--- config.mk ---
export PLATFORM = ihp-sg13g2
export DESIGN_NAME = button_repeat_debounce_flat
export DESIGN_NICKNAME = d
export VERILOG_FILES = /design/src/rtl/button_repeat_debounce_if.sv /design/src/rtl/button_repeat_debounce.sv /design/src/flat_wrapper.sv
export SDC_FILE = /design/constraint.sdc
export NUM_CORES = 1
export LEC_CHECK = 0
export ABC_AREA = 0
export BUFFER_PORTS_ARGS = -buffer_cell sg13g2_buf_2
export CAP_MARGIN = 30
export CORE_UTILIZATION = 48
export DETAILED_ROUTE_END_ITERATION = 6
export PLACE_DENSITY = 0.66
export REMOVE_ABC_BUFFERS = 1
export SLEW_MARGIN = 15
export SYNTH_ARGS = -nofsm -noshare
export SYNTH_HDL_FRONTEND = slang
export SYNTH_SLANG_ARGS = --single-unit
--- constraint.sdc ---
create_clock -name clk -period 2.1 [get_ports clk]
set_input_delay 0.315 -clock clk [delete_from_list [all_inputs] [get_ports clk]]
set_output_delay 0.315 -clock clk [all_outputs]
set_load 0.01 [all_outputs]
--- src/rtl/button_repeat_debounce_if.sv ---
// Button conditioner bus: the raw pin in, and the conditioned strobes out.
// The master drives the pin, and the slave (the conditioner) drives the results.
interface button_repeat_debounce_if;
  logic btn_in;
  logic pulse;
  logic held;
  logic repeating;

  modport master (
    output btn_in,
    input  pulse,
    input  held,
    input  repeating
  );

  modport slave (
    input  btn_in,
    output pulse,
    output held,
    output repeating
  );
endinterface

--- src/rtl/button_repeat_debounce.sv ---
// Push-button front end for the VGA clock adjust inputs.
// The raw pin is synchronised and then debounced.
// A single-cycle increment pulse is issued on each accepted press.
// While the button stays held, further pulses auto-repeat: the first after
// REPEAT_DELAY cycles, then one every REPEAT_PERIOD cycles.
module button_repeat_debounce #(
  parameter int DEBOUNCE_CYCLES = 315_000,
  parameter int REPEAT_DELAY    = 15_750_000,
  parameter int REPEAT_PERIOD   = 3_150_000,
  parameter int REPEAT_EN       = 1,
  parameter int ACTIVE_LOW      = 0
) (
  input logic                     clk,
  input logic                     reset,
  button_repeat_debounce_if.slave btn
);

  localparam int DB_W   = (DEBOUNCE_CYCLES > 1) ? $clog2(DEBOUNCE_CYCLES) : 1;
  localparam int TM_MAX = (REPEAT_DELAY > REPEAT_PERIOD) ? REPEAT_DELAY : REPEAT_PERIOD;
  localparam int TM_W   = $clog2(TM_MAX);

  localparam logic [DB_W-1:0] DB_LAST    = DB_W'(DEBOUNCE_CYCLES - 1);
  localparam logic [DB_W-1:0] DB_ONE     = DB_W'(1);
  localparam logic [TM_W-1:0] DELAY_LAST = TM_W'(REPEAT_DELAY - 1);
  localparam logic [TM_W-1:0] PERIOD_LAST = TM_W'(REPEAT_PERIOD - 1);
  localparam logic [TM_W-1:0] TM_ONE     = TM_W'(1);
  localparam logic            INVERT     = (ACTIVE_LOW != 0);
  localparam logic            REP_ON     = (REPEAT_EN != 0);

  localparam logic [1:0] IDLE       = 2'd0;
  localparam logic [1:0] WAIT_DELAY = 2'd1;
  localparam logic [1:0] REPEAT     = 2'd2;

  logic [1:0]      sync_q;
  logic            s;
  logic            db;
  logic [DB_W-1:0] db_cnt;
  logic [1:0]      state;
  logic [TM_W-1:0] timer;
  logic            pulse_q;
  logic            repeating_q;

  assign s = sync_q[1];

  // Two-flop synchroniser on the polarity-corrected pin.
  always_ff @(posedge clk or posedge reset) begin
    if (reset) begin
      sync_q <= 2'b00;
    end else begin
      sync_q <= {sync_q[0], btn.btn_in ^ INVERT};
    end
  end

  // Debouncer: a change is accepted only after DEBOUNCE_CYCLES consecutive differing samples.
  always_ff @(posedge clk or posedge reset) begin
    if (reset) begin
      db     <= 1'b0;
      db_cnt <= '0;
    end else if (s == db) begin
      db_cnt <= '0;
    end else if (db_cnt == DB_LAST) begin
      db     <= s;
      db_cnt <= '0;
    end else begin
      db_cnt <= db_cnt + DB_ONE;
    end
  end

  // Press/repeat FSM: the pulse is issued on press, then after the delay, then once every period. Release has priority.
  always_ff @(posedge clk or posedge reset) begin
    if (reset) begin
      state       <= IDLE;
      timer       <= '0;
      pulse_q     <= 1'b0;
      repeating_q <= 1'b0;
    end else begin
      pulse_q <= 1'b0;
      case (state)
        IDLE: begin
          if (db) begin
            pulse_q <= 1'b1;
            timer   <= '0;
            state   <= WAIT_DELAY;
          end
        end
        WAIT_DELAY: begin
          if (!db) begin
            state <= IDLE;
            timer <= '0;
          end else if (REP_ON) begin
            if (timer == DELAY_LAST) begin
              pulse_q     <= 1'b1;
              timer       <= '0;
              state       <= REPEAT;
              repeating_q <= 1'b1;
            end else begin
              timer <= timer + TM_ONE;
            end
          end else begin
            timer <= '0;
          end
        end
        REPEAT: begin
          if (!db) begin
            state       <= IDLE;
            timer       <= '0;
            repeating_q <= 1'b0;
          end else if (timer == PERIOD_LAST) begin
            pulse_q <= 1'b1;
            timer   <= '0;
          end else begin
            timer <= timer + TM_ONE;
          end
        end
        default: begin
          state       <= IDLE;
          timer       <= '0;
          repeating_q <= 1'b0;
        end
      endcase
    end
  end

  assign btn.pulse     = pulse_q;
  assign btn.held      = db;
  assign btn.repeating = repeating_q;

endmodule

--- src/flat_wrapper.sv ---
// flat-port wrapper written by rule: the top's interface ports become plain ports
module button_repeat_debounce_flat 
#(
  parameter int DEBOUNCE_CYCLES = 315_000,
  parameter int REPEAT_DELAY    = 15_750_000,
  parameter int REPEAT_PERIOD   = 3_150_000,
  parameter int REPEAT_EN       = 1,
  parameter int ACTIVE_LOW      = 0
)
  (clk, reset, btn_btn_in, btn_pulse, btn_held, btn_repeating);
  button_repeat_debounce_if btn_i ();
  input logic clk;
  input logic reset;
  input wire logic [$bits(btn_i.btn_in)-1:0] btn_btn_in;
  output wire logic [$bits(btn_i.pulse)-1:0] btn_pulse;
  output wire logic [$bits(btn_i.held)-1:0] btn_held;
  output wire logic [$bits(btn_i.repeating)-1:0] btn_repeating;
  assign btn_i.btn_in = btn_btn_in;
  assign btn_pulse = btn_i.pulse;
  assign btn_held = btn_i.held;
  assign btn_repeating = btn_i.repeating;
  button_repeat_debounce #(.DEBOUNCE_CYCLES(DEBOUNCE_CYCLES), .REPEAT_DELAY(REPEAT_DELAY), .REPEAT_PERIOD(REPEAT_PERIOD), .REPEAT_EN(REPEAT_EN), .ACTIVE_LOW(ACTIVE_LOW)) u_core (.clk(clk), .reset(reset), .btn(btn_i));
endmodule
Word level (Yosys, flattened, before mapping)

Index checks and enable logic that the tools add are counted.

Register bits after elaboration: 50
Input port bits: 3
Output and inout bits: 3
Logic and storage cells: 49

Add/subtract/negate cells: 2
Equal/unequal tests: 11
Muxes and demuxes: 23
Bitwise operators: 2
Reduce and logical (&&, ||, !) cells: 4

Operators with widths:

| operator                | count |
|---|---|
| $mux W24                | 5 |
| $pmux W24 S3            | 1 |
| $mux W19                | 2 |
| $add A24 B1 Y24 const B | 1 |
| $eq A24 B22 Y1 const B  | 1 |
| $eq A24 B24 Y1 const B  | 1 |
| $add A19 B1 Y19 const B | 1 |
| $eq A19 B19 Y1 const B  | 1 |
| $mux W1                 | 8 |
| $mux W2                 | 4 |
| $ne A2 B1 Y1 const B    | 3 |
| $pmux W1 S3             | 2 |
| $pmux W2 S3             | 1 |
| $reduce_and A4 Y1       | 1 |
| $ne A3 B3 Y1 const B    | 1 |
| $reduce_and A3 Y1       | 1 |
| $eq A2 B1 Y1 const B    | 1 |
| $eq A2 B2 Y1 const B    | 1 |
| $logic_not A2 Y1        | 1 |
| $ne A2 B2 Y1 const B    | 1 |
| $not A1 Y1              | 2 |
| $reduce_and A2 Y1       | 1 |
| $eq A1 B1 Y1            | 1 |

Logic depth before layout (Yosys ltp)

Gate-level depths: netlist of the first run.

Word-level depth: 4
Depth in mapped cells: 6
Mapped depth without buffers: 5

Worst setup path after synthesis of the first run

No wires, ideal clock.

Kind: reg2reg
Start point: register u_core.timer[0]
End point: register u_core.timer[22]
Setup time: 0.130 ns
Arrival: 1.141 ns
Data required time: 1.970 ns
Setup slack: 0.829 ns
Stages on the path, launching flop included: 7
Path buffers: 1
Period minus slack after synthesis: 1.271 ns
Path through: dfrbpq_1 > nand4_1 > buf_2 > nor4_2 > nand3_1 > or3_1 > a21oi_1

Word-level cells in the longest chain between the ends: 4
Elaborated cells between the ends (all ways): 8
Those cells by class: 1 x add/sub; 2 x eq/ne; 5 x mux

RTL lines:

| item                                          | RTL line                                                    | source |
|---|---|---|
| start, declared                               | button_repeat_debounce.sv:39                                | `logic [TM_W-1:0] timer;` |
| start signal, assigned                        | button_repeat_debounce.sv:97                                | `timer <= timer + TM_ONE;` |
| start signal, assigned                        | button_repeat_debounce.sv:112                               | `timer <= timer + TM_ONE;` |
| $add A24 B1 Y24, or another cell as far along | button_repeat_debounce.sv:97, button_repeat_debounce.sv:112 |  |
| $mux W24 (on tied branches)                   | button_repeat_debounce.sv:108, button_repeat_debounce.sv:91 |  |
| $mux W24 (on tied branches)                   | button_repeat_debounce.sv:104, button_repeat_debounce.sv:87 |  |
| $pmux W24 S3 (*)                              | button_repeat_debounce.sv:78                                | `case (state)` |

Mark *: on every way between the ends. The rest lies on a longest branch, timed or not.
A chain may end at the register's enable or synchronous reset.

Worst setup path after layout of the first run

Start point: register u_core.timer[0]
End point: register u_core.timer[23]

Same word-level chain as after synthesis.

==> summary.md, run 1 <==
| Metric | Value |
|---|---|
| Routed wl Metal4 | `139 um` |
| Die Wd | `133 um` |
| Antenna violations before repair | `0` |
| Syn. warnings | `1` |
| Setup repair after global routing missed its margin | `no` |
| Final min period | `1.72 ns` |
| CTS Buf Count | `9` |
| Leak | `286 nW` |
| Area of the mapped netlist | `0.00462 mm^2` |
| CTS tree | `done` |
| Final nets | `295` |
| DRC viols | `0` |
| Worst-path clk slew | `0.05 ns` |
| Top cells by area, synth | `dfrbpq_1, xnor2_1, xor2_1, nor2_1, a21oi_1` |
| HPWL after DPL | `4820 um` |
| WL per Instance | `21.4 um` |
| Final Setup Violations | `0` |
| Post-CTS setup buffer count | `0` |
| Top FF cell, synth | `dfrbpq_1` |
| # port buffers | `5` |
| Fmax | `0.582 GHz` |
| DR vias/cell | `6.25` |
| PostCTS Resize Cnt | `0` |
| Hold Path Class | `input pin to flop` |
| CP required | `2.20 ns` |
| # rows | `25` |
| Final Hold Slack | `0.175 ns` |
| Clock tree buffer depth | `2` |
| Area Growth Syn to Fin | `5.58%` |
| Inserted Diodes | `0` |
| GRT Total Usage | `5.35%` |
| Clock sinks | `50` |
| Reg-to-reg slack, setup | `0.38 ns` |
| Slew Viols, Final | `0` |
| Depth of the CTS H-tree | `3` |
| Die height | `133 um` |
| Final Cycle Share | `81.9%` |
| CP Class | `flop to flop` |
| Post-synthesis cell count | `269` |
| Status | `complete, no violations` |
| Top cell type's share of synthesized area | `53.0%` |
| GRT overflow | `0` |
| Relative slew slack | `81.4%` |
| Pwr dens | `345 mW/mm^2` |
| Metal3 wire len | `2650 um` |
| Metal2 wire length | `3550 um` |
| # Taps | `0` |
| Routed WL | `6340 um` |
| DRT iter0 DRCs | `78` |
| First-pass GRT wire length | `10900 um` |
| IO Count | `6` |
| Max-fanout violation count | `0` |
| Largest net degree at the start of global routing | `9` |
| Yosys top cell by area | `dfrbpq_1` |
| Placeable Area | `0.00921 mm^2` |
| Fin. Hold Viols | `0` |
| Mean Syn Cell Area | `17.2 um^2` |
| Clk root buf | `buf_4` |
| Netlist cell types | `28` |
| Vias in the first global route | `1894` |
| CP endpoint kind | `flop` |
| Critical path data arrival time | `1.82 ns` |
| Initial Utilization | `50.1%` |
| #FFs+latches synth | `50` |
| CP max FO | `8` |
| Worst Skew | `0.00343 ns` |
| CP Launch Type | `flop` |
| Routed vias | `1851` |
| Hold buffer count at CTS | `0` |
| ANT nets after route | `0` |
| Max-cap viol count | `0` |
| Die ar. | `0.0177 mm^2` |
| Worst-Margin Slew | `0.467 ns` |
| Register area share after synthesis | `53.0%` |
| Routability Congestion | `0.446` |
| Setup TNS Final | `0 ns` |
| Drt first pass iters | `4` |
| Worst skew pair latency | `0.22 ns` |
| Share of layout cells above drive strength 1 | `5.41%` |
| Max IR drop VDD | `0.00393 V` |
worst paths after layout:
path | from | endpoint | cells past startpoint
setup / recovery | u_core.timer[0] | u_core.timer[23] | 5
min in group asynchronous | reset | u_core.timer[0] | 2
max in group asynchronous | reset | u_core.db_cnt[3] | 4
hold / removal | btn_btn_in | u_core.sync_q[0] | 1
hold reg to reg | u_core.sync_q[0] | u_core.sync_q[1] | 0
setup reg to reg | u_core.timer[0] | u_core.timer[23] | 5
Yosys cell counts, drive strengths merged (7+ instances only):
master  number
xnor2       22
inv         11
dfrbpq      50
and2         8
a21oi       19
nand4       14
nand2       22
nor3        11
buf          7
nor4         8
or3          7
xor2        16
nand3       12
nor2        31
o21ai       11
cells in the final DEF, fill, tap and decap left out, drive strengths merged:
| cell | n |
|---|---|
| xor2 | 16 |
| nor3 | 11 |
| mux2 | 1 |
| and2 | 8 |
| nor2 | 31 |
| nand3 | 12 |
| or2 | 4 |
| or3 | 7 |
| a21o | 2 |
| a221oi | 1 |
| or4 | 2 |
| dfrbpq | 50 |
| and3 | 1 |
| nand4 | 14 |
| nand2b | 4 |
| o21ai | 11 |
| nor4 | 8 |
| a22oi | 1 |
| buf | 28 |
| nand2 | 22 |
| and4 | 1 |
| xnor2 | 22 |
| a21oi | 19 |
| inv | 17 |
| nor2b | 3 |
registers in the layout, summed over array words and instances, names as in the netlist:
name	count
u_core.db_cnt	19
u_core.btn.repeating	1
u_core.state	2
u_core.btn.held	1
u_core.sync_q	2
u_core.timer	24
u_core.btn.pulse	1
cell type report:
cell class / count / area [um^2]
Inverter: 11 / 59.9
Sequential cell: 50 / 2450
Clock buffer: 9 / 131
Timing Repair Buffer: 19 / 147
Multi-Input combinational cell: 201 / 2060
Fill cell: 515 / 4330
Clock inverter: 6 / 32.7
power by group:
group          total (W)  internal, W  switching [W]
Sequential       0.00129      0.00129     0.00000353
Combinational  0.0000242   0.00000692      0.0000172
Clock           0.000367     0.000166       0.000200
metal layers:
| layer | GRT usage [%] | vias to the layer above | part of all wire (%) |
|---|---|---|---|
| Metal5 | 0 | - | 0 |
| Metal1 | - | 1017 | - |
| Metal4 | 0 | 0 | 2.2 |
| Metal2 | 13.8 | 806 | 56 |
| Metal3 | 8.25 | 28 | 42 |
through the flow:
stage | setup WS, ns | power (W) | area (um^2) | util (%) | std cells
after floorplan | 0.699 | 0.00132 | 4570 | - | 262
after global placement | 0.505 | 0.00133 | 4710 | 51.2 | 281
after detailed placement | 0.414 | 0.00133 | 4710 | 51.2 | 281
after CTS | 0.382 | 0.00170 | 4880 | 52.9 | 296
after global routing | 0.218 | 0.00174 | 4880 | 52.9 | 296
final | 0.381 | 0.00168 | 4880 | 52.9 | 296
logic make-up (layout without fill, tap and decap cells):
logic type,count (synthesis),count (layout),synth area share (%)
AOI/OAI and AO/OA,34,34,6.99
and+or+nand+nor,128,128,25.2
buffers and inverters,18,45,2.44
DFF,50,50,53.0
xor gates and xnor gates,38,38,11.9
muxes,1,1,0.393
critical path, stage by stage (launching register included):
cell and delay (ns):
dfrbpq_1 0.25, nand4_1 0.34, nor4_2 0.39, nand3_1 0.33, or3_1 0.21, a21oi_1 0.07
No activity file was read; power rests on OpenSTA's default activity.
==> run 2: changes to the inputs <==
clock period = 1.8 ns   (was 2.1 ns; I/O delays follow)
==> run 2 against run 1 <==
Utilization rose by 0.37 points. Sequential share of layout area shrank 0.35 points. Worst setup slack lost 0.052 ns. Sequential power up 17%. Register-to-register slack lost 0.05 ns. Non-clock buffer count increased by 2. Critical path depth unchanged. Flip-flop and latch count did not move. Via count up 1.9%. Clock power rose by 18%. Clock skew increased by 0.00060 ns. Total power rose by 17%. Critical path type unchanged. Critical endpoint is now u_core.timer[6]. Largest cell class unchanged. Largest power group unchanged.
==> summary.md, run 2 (synthesis gave the netlist of run 1 again) <==
| Metric | Value |
|---|---|
| DRT iter0 DRCs | `146` |
| Max-fanout violation count | `0` |
| Inserted Diodes | `0` |
| Slowest-stage cell, CP | `a221oi_1` |
| Clk pwr share | `22.0%` |
| DP Worst Slack | `0.352 ns` |
| CTS Buf Count | `9` |
| Depth of the CTS H-tree | `3` |
| Seq pwr share | `76.4%` |
| ANT nets after route | `0` |
| Gate power share | `1.6%` |
| DRC viols | `0` |
| DR vias/cell | `6.33` |
| Vias in the first global route | `1978` |
| CP endpoint kind | `flop` |
| Largest net degree at the start of global routing | `9` |
| Final Cycle Share | `81.7%` |
| Routed WL | `6770 um` |
| # rows | `25` |
| Clock sinks | `50` |
| Most common cell after layout, fill and taps aside | `dfrbpq_1` |
| Hold Path Class | `input pin to flop` |
| WL per Instance | `22.7 um` |
| Relative slew slack | `80.3%` |
| Antenna violations before repair | `0` |
| CTS tree | `done` |
| Setup TNS Final | `0 ns` |
| # port buffers | `5` |
| CP max FO | `6` |
| Worst skew pair latency | `0.23 ns` |
| Max reg flops | `24` |
| P_sw | `0.000264 W` |
| P_int | `0.00171 W` |
| # Taps | `0` |
| Drt first pass iters | `4` |
| GRT overflow | `0` |
| Pwr dens | `401 mW/mm^2` |
| Max-cap viol count | `0` |
| Final Setup Violations | `0` |
| IO Count | `6` |
| Regs by FF count | `u_core.timer x24, u_core.db_cnt x19` |
| Area Growth Syn to Fin | `6.33%` |
| PostCTS Resize Cnt | `0` |
| Routed vias | `1886` |
| Clk root buf | `buf_4` |
| CP Launch Type | `flop` |
| Worst-path clk slew | `0.05 ns` |
| Status | `complete, no violations` |
| Hold buffer count at CTS | `0` |
| HPWL after DPL | `5020 um` |
| Worst-Margin Slew | `0.495 ns` |
| Fillers | `526` |
| Die Wd | `133 um` |
| Slew Viols, Final | `0` |
| Fin. Hold Viols | `0` |
| Worst Skew | `0.00403 ns` |
| Fmax | `0.680 GHz` |
| Max IR drop VDD | `0.00284 V` |
| Largest register by flop count | `u_core.timer` |
| CP Cell Sequence | `nor4_1 -> nand4_1 -> or3_1 -> a221oi_1 -> nor2_1` |
| CP required | `1.90 ns` |
| Placeable Area | `0.00921 mm^2` |
| Critical path data arrival time | `1.57 ns` |
| Max stage delay on crit path | `0.37 ns` |
| Final nets | `297` |
| First-pass GRT wire length | `11700 um` |
| Post-CTS setup buffer count | `0` |
| Switching Fraction | `13.4%` |
| Die height | `133 um` |
| Clock tree buffer depth | `2` |
| Final min period | `1.47 ns` |
| Routability Congestion | `0.445` |
| Total power | `0.00197 W` |
| GRT Total Usage | `5.78%` |
| Share of layout cells above drive strength 1 | `6.38%` |
| Die ar. | `0.0177 mm^2` |
| Leak | `282 nW` |
| Setup repair after global routing missed its margin | `no` |
| CP Class | `flop to flop` |
| Initial Utilization | `50.1%` |
| Most frequent cells in the layout | `dfrbpq_1, nor2_1, nand2_1, xnor2_1, a21oi_1` |
| Fin worst setup slack | `0.329 ns` |
## run 2: cell count changes in the layout (fill, tap and decap cells not counted), sizes merged
cell / previous run / this run
buf: 28 / 30
## run 2: final timing paths
check,start,endpoint,slack (ns),cells after the start
worst max-delay path,u_core.timer[13],u_core.timer[6],0.33,5
worst min-delay path,btn_btn_in,u_core.sync_q[0],0.13,1
worst max register to register,u_core.timer[13],u_core.timer[6],0.33,5
worst min register to register,u_core.sync_q[0],u_core.sync_q[1],0.19,0
max in group asynchronous,reset,u_core.db_cnt[2],1.01,4
min in group asynchronous,reset,u_core.db_cnt[16],0.43,2
## run 2: power groups by stage
stage	clock network, W	registers [W]	logic, W
after floorplan	0	0.00153	0.0000176
after global placement	0	0.00153	0.0000318
after detailed placement	0	0.00153	0.0000319
after CTS	0.000450	0.00151	0.0000322
after global routing	0.000496	0.00150	0.0000352
final	0.000434	0.00151	0.0000311
## run 2: layout make-up
type	instances	area, um^2	share of cell area (%)
timing repair buffer	21	181	3.70
multi-input combinational	201	2060	41.9
clock buffer	9	131	2.66
inverter	11	59.9	1.22
clock inverter	6	32.7	0.665
sequential	50	2450	49.9
## run 2: stage by stage
stage | utilization [%] | std cells | area, um^2 | hold slack [ns]
3_3_place_gp | 51.5 | 283 | 4750 | 0.189
5_1_grt | 53.3 | 298 | 4910 | 0.0999
2_1_floorplan | - | 262 | 4570 | 0.184
4_1_cts | 53.3 | 298 | 4910 | 0.119
3_5_place_dp | 51.5 | 283 | 4750 | 0.187
6_report | 53.3 | 298 | 4910 | 0.129
## run 2: worst max-delay path: cells and delay by family (launching register included)
| family | cells | cell delay [ns] |
|---|---|---|
| and+or+nand+nor | 4 | 0.75 |
| AOI/OAI and AO/OA | 1 | 0.37 |
| DFF | 1 | 0.23 |
## run 2: metal layers
| layer | up-vias | routed length, um | track usage [%] | part of all wire [%] |
|---|---|---|---|---|
| Metal3 | 32 | 2770 | 8.39 | 41 |
| Metal2 | 832 | 3860 | 15.6 | 57 |
| Metal4 | 0 | 145 | 0 | 2.1 |
| Metal5 | - | 0 | 0 | 0 |
| Metal1 | 1022 | - | - | - |
==> run 3: changes to the inputs <==
PLACE_DENSITY = 0.69   (was 0.66)
clock period = 1.35 ns   (was 1.8 ns; I/O delays follow)
==> run 3 against run 2 <==
Sequential share of layout area fell by 1.9 points. Critical endpoint is now u_core.timer[22]. Clock skew rose by 0.0022 ns. Hold slack got worse by 0.071 ns. Fmax rose by 18%. Non-clock buffer count rose by 20.
==> summary.md, run 3 (synthesis gave the netlist of run 1 again) <==
| Metric | Value |
|---|---|
| Routed WL | `6710 um` |
| Post-layout util | `55.4%` |
| Hold path depth | `1` |
| DRT iter0 DRCs | `152` |
| HPWL after DPL | `5080 um` |
| DR vias/cell | `6.10` |
| Grt Metal2 use | `14.9%` |
| Worst skew pair latency | `0.23 ns` |
| Leak | `275 nW` |
| Reg2reg end | `u_core.timer[22]` |
| Slowest-stage cell, CP | `nand3_1` |
| Die ar. | `0.0177 mm^2` |
| Final Cycle Share | `92.4%` |
| Multi-input logic area | `0.00207 mm^2` |
| Hold buffer count at CTS | `0` |
| # Taps | `0` |
| Final nets | `317` |
| Critical R2R Launch | `u_core.timer[9]` |
| Antenna violations before repair | `0` |
| Clock tree buffer depth | `2` |
| CP endpoint kind | `flop` |
| Worst Skew | `0.00624 ns` |
| Total power | `0.00263 W` |
| Setup repair after global routing missed its margin | `no` |
| Die Wd | `133 um` |
| R2R cell count | `6` |
| Relative slew slack | `79.6%` |
| Fillers | `505` |
| Pwr dens | `516 mW/mm^2` |
| Most frequent cells in the layout | `dfrbpq_1, nor2_1, buf_1` |
| Final min period | `1.25 ns` |
| Sequential cell area | `0.00245 mm^2` |
| CP most frequent cell | `nand3_1` |
| Max-fanout violation count | `0` |
| Routability Congestion | `0.445` |
| Fmax | `0.802 GHz` |
| CP Cell Sequence | `nand3_1 -> buf_4 -> nor4_2 -> nand3_1 -> or3_1 -> a21oi_1` |
| Largest register by flop count | `u_core.timer` |
| Hold Path Class | `input pin to flop` |
| CTS tree | `done` |
| Max stage delay on crit path | `0.25 ns` |
| Metal2 wire length | `3900 um` |
| Grt peak-use layer | `Metal2` |
| DRC viols | `0` |
| CP Launch Type | `flop` |
| Metal3 Use GR | `8.27%` |
| Max IR drop VDD | `0.0104 V` |
| Metal3 wire len | `2740 um` |
| First-pass GRT wire length | `11300 um` |
| Routed vias | `1941` |
| Status | `complete, no violations` |
| Worst-path clk slew | `0.05 ns` |
| Clk root buf | `buf_4` |
| Regs by FF count | `u_core.timer x24, u_core.db_cnt x19` |
| Max-cap viol count | `0` |
| Setup TNS Final | `0 ns` |
| ANT nets after route | `0` |
| Max reg flops | `24` |
| Area Growth Syn to Fin | `10.5%` |
| Die height | `133 um` |
| Final Setup Violations | `0` |
| Fin worst setup slack | `0.103 ns` |
| Slew Viols, Final | `0` |
| Hold path endpoint | `u_core.sync_q[0]` |
| CP max FO | `5` |
| Reg-to-reg slack, setup | `0.10 ns` |
| Vias in the first global route | `1961` |
| # port buffers | `5` |
| Share of layout cells above drive strength 1 | `8.18%` |
| Placeable Area | `0.00921 mm^2` |
| Worst-Margin Slew | `0.512 ns` |
| CTS Buf Count | `9` |
| Most common cell after layout, fill and taps aside | `dfrbpq_1` |
| IO Count | `6` |
| CP Class | `flop to flop` |
| Final Hold Slack | `0.0573 ns` |
| CP required | `1.46 ns` |
| GR Util Metal4 | `0%` |
| Critical path data arrival time | `1.36 ns` |
| Fin. Hold Viols | `0` |
| Largest net degree at the start of global routing | `9` |
| Initial Utilization | `50.1%` |
| # rows | `25` |
| GRT overflow | `0` |
| Routed wl Metal4 | `79 um` |
| WL per Instance | `21.1 um` |
| Depth of the CTS H-tree | `3` |
| GRT Total Usage | `5.59%` |
| Hold Path Origin | `btn_btn_in` |
| DP Worst Slack | `0.0149 ns` |
| Inserted Diodes | `0` |
| Drt first pass iters | `4` |
| Clock sinks | `50` |
-- run 3: cell types whose count changed in the layout (fill, tap and decap cells not counted) --
cell	before	now
buf_2	7	10
buf_8	1	2
buf_4	9	11
nor4_1	7	6
buf_1	13	27
nor4_2	1	2
-- run 3: per-stage QoR --
| step | instances | area, um^2 |
|---|---|---|
| floorplan | 262 | 4570 |
| global placement | 299 | 4880 |
| detailed placement | 299 | 4880 |
| CTS | 314 | 5050 |
| global route | 318 | 5100 |
| finish | 318 | 5100 |
-- run 3: layout make-up --
| cell class | count | share of cell area [%] |
|---|---|---|
| flip-flops and latches | 50 | 48.0 |
| clock inverters | 6 | 0.640 |
| clock buffers | 9 | 2.56 |
| multi-input cells | 201 | 40.5 |
| repair buffers | 41 | 7.11 |
| inverters | 11 | 1.17 |
-- run 3: worst max-delay path by stage --
stage,start,to,depth (start not counted)
3_3_place_gp,u_core.timer[2],u_core.timer[14],6
5_1_grt,u_core.timer[15],u_core.timer[6],6
4_1_cts,u_core.timer[3],u_core.timer[6],6
6_report,u_core.timer[9],u_core.timer[22],6
2_1_floorplan,u_core.btn.held,u_core.timer[17],5
3_5_place_dp,u_core.timer[2],u_core.timer[14],6
-- run 3: metal layers --
| layer | up-vias | part of all wire (%) |
|---|---|---|
| Metal5 | - | 0 |
| Metal3 | 18 | 41 |
| Metal4 | 0 | 1.2 |
| Metal1 | 1063 | - |
| Metal2 | 860 | 58 |
-- run 3: where the power goes --
part | internal (W) | switching (W)
registers | 0.00200 | 0.00000529
logic | 0.0000149 | 0.0000280
clock network | 0.000259 | 0.000322
total | 0.00228 | 0.000355
-- run 3: timing repair --
item                                    CTS  global route
resized for setup                         0             2
pin swaps                                 1             4
setup buffers                             0             4
endpoints found under the setup margin    1            21
-- run 3: critical path, delay by kind of cell, from the launching register on --
family / cells / cell delay [ns]
and+or+nand+nor: 4 / 0.73
DFF: 1 / 0.22
AOI/OAI and AO/OA: 1 / 0.07
buffers and inverters: 1 / 0.10
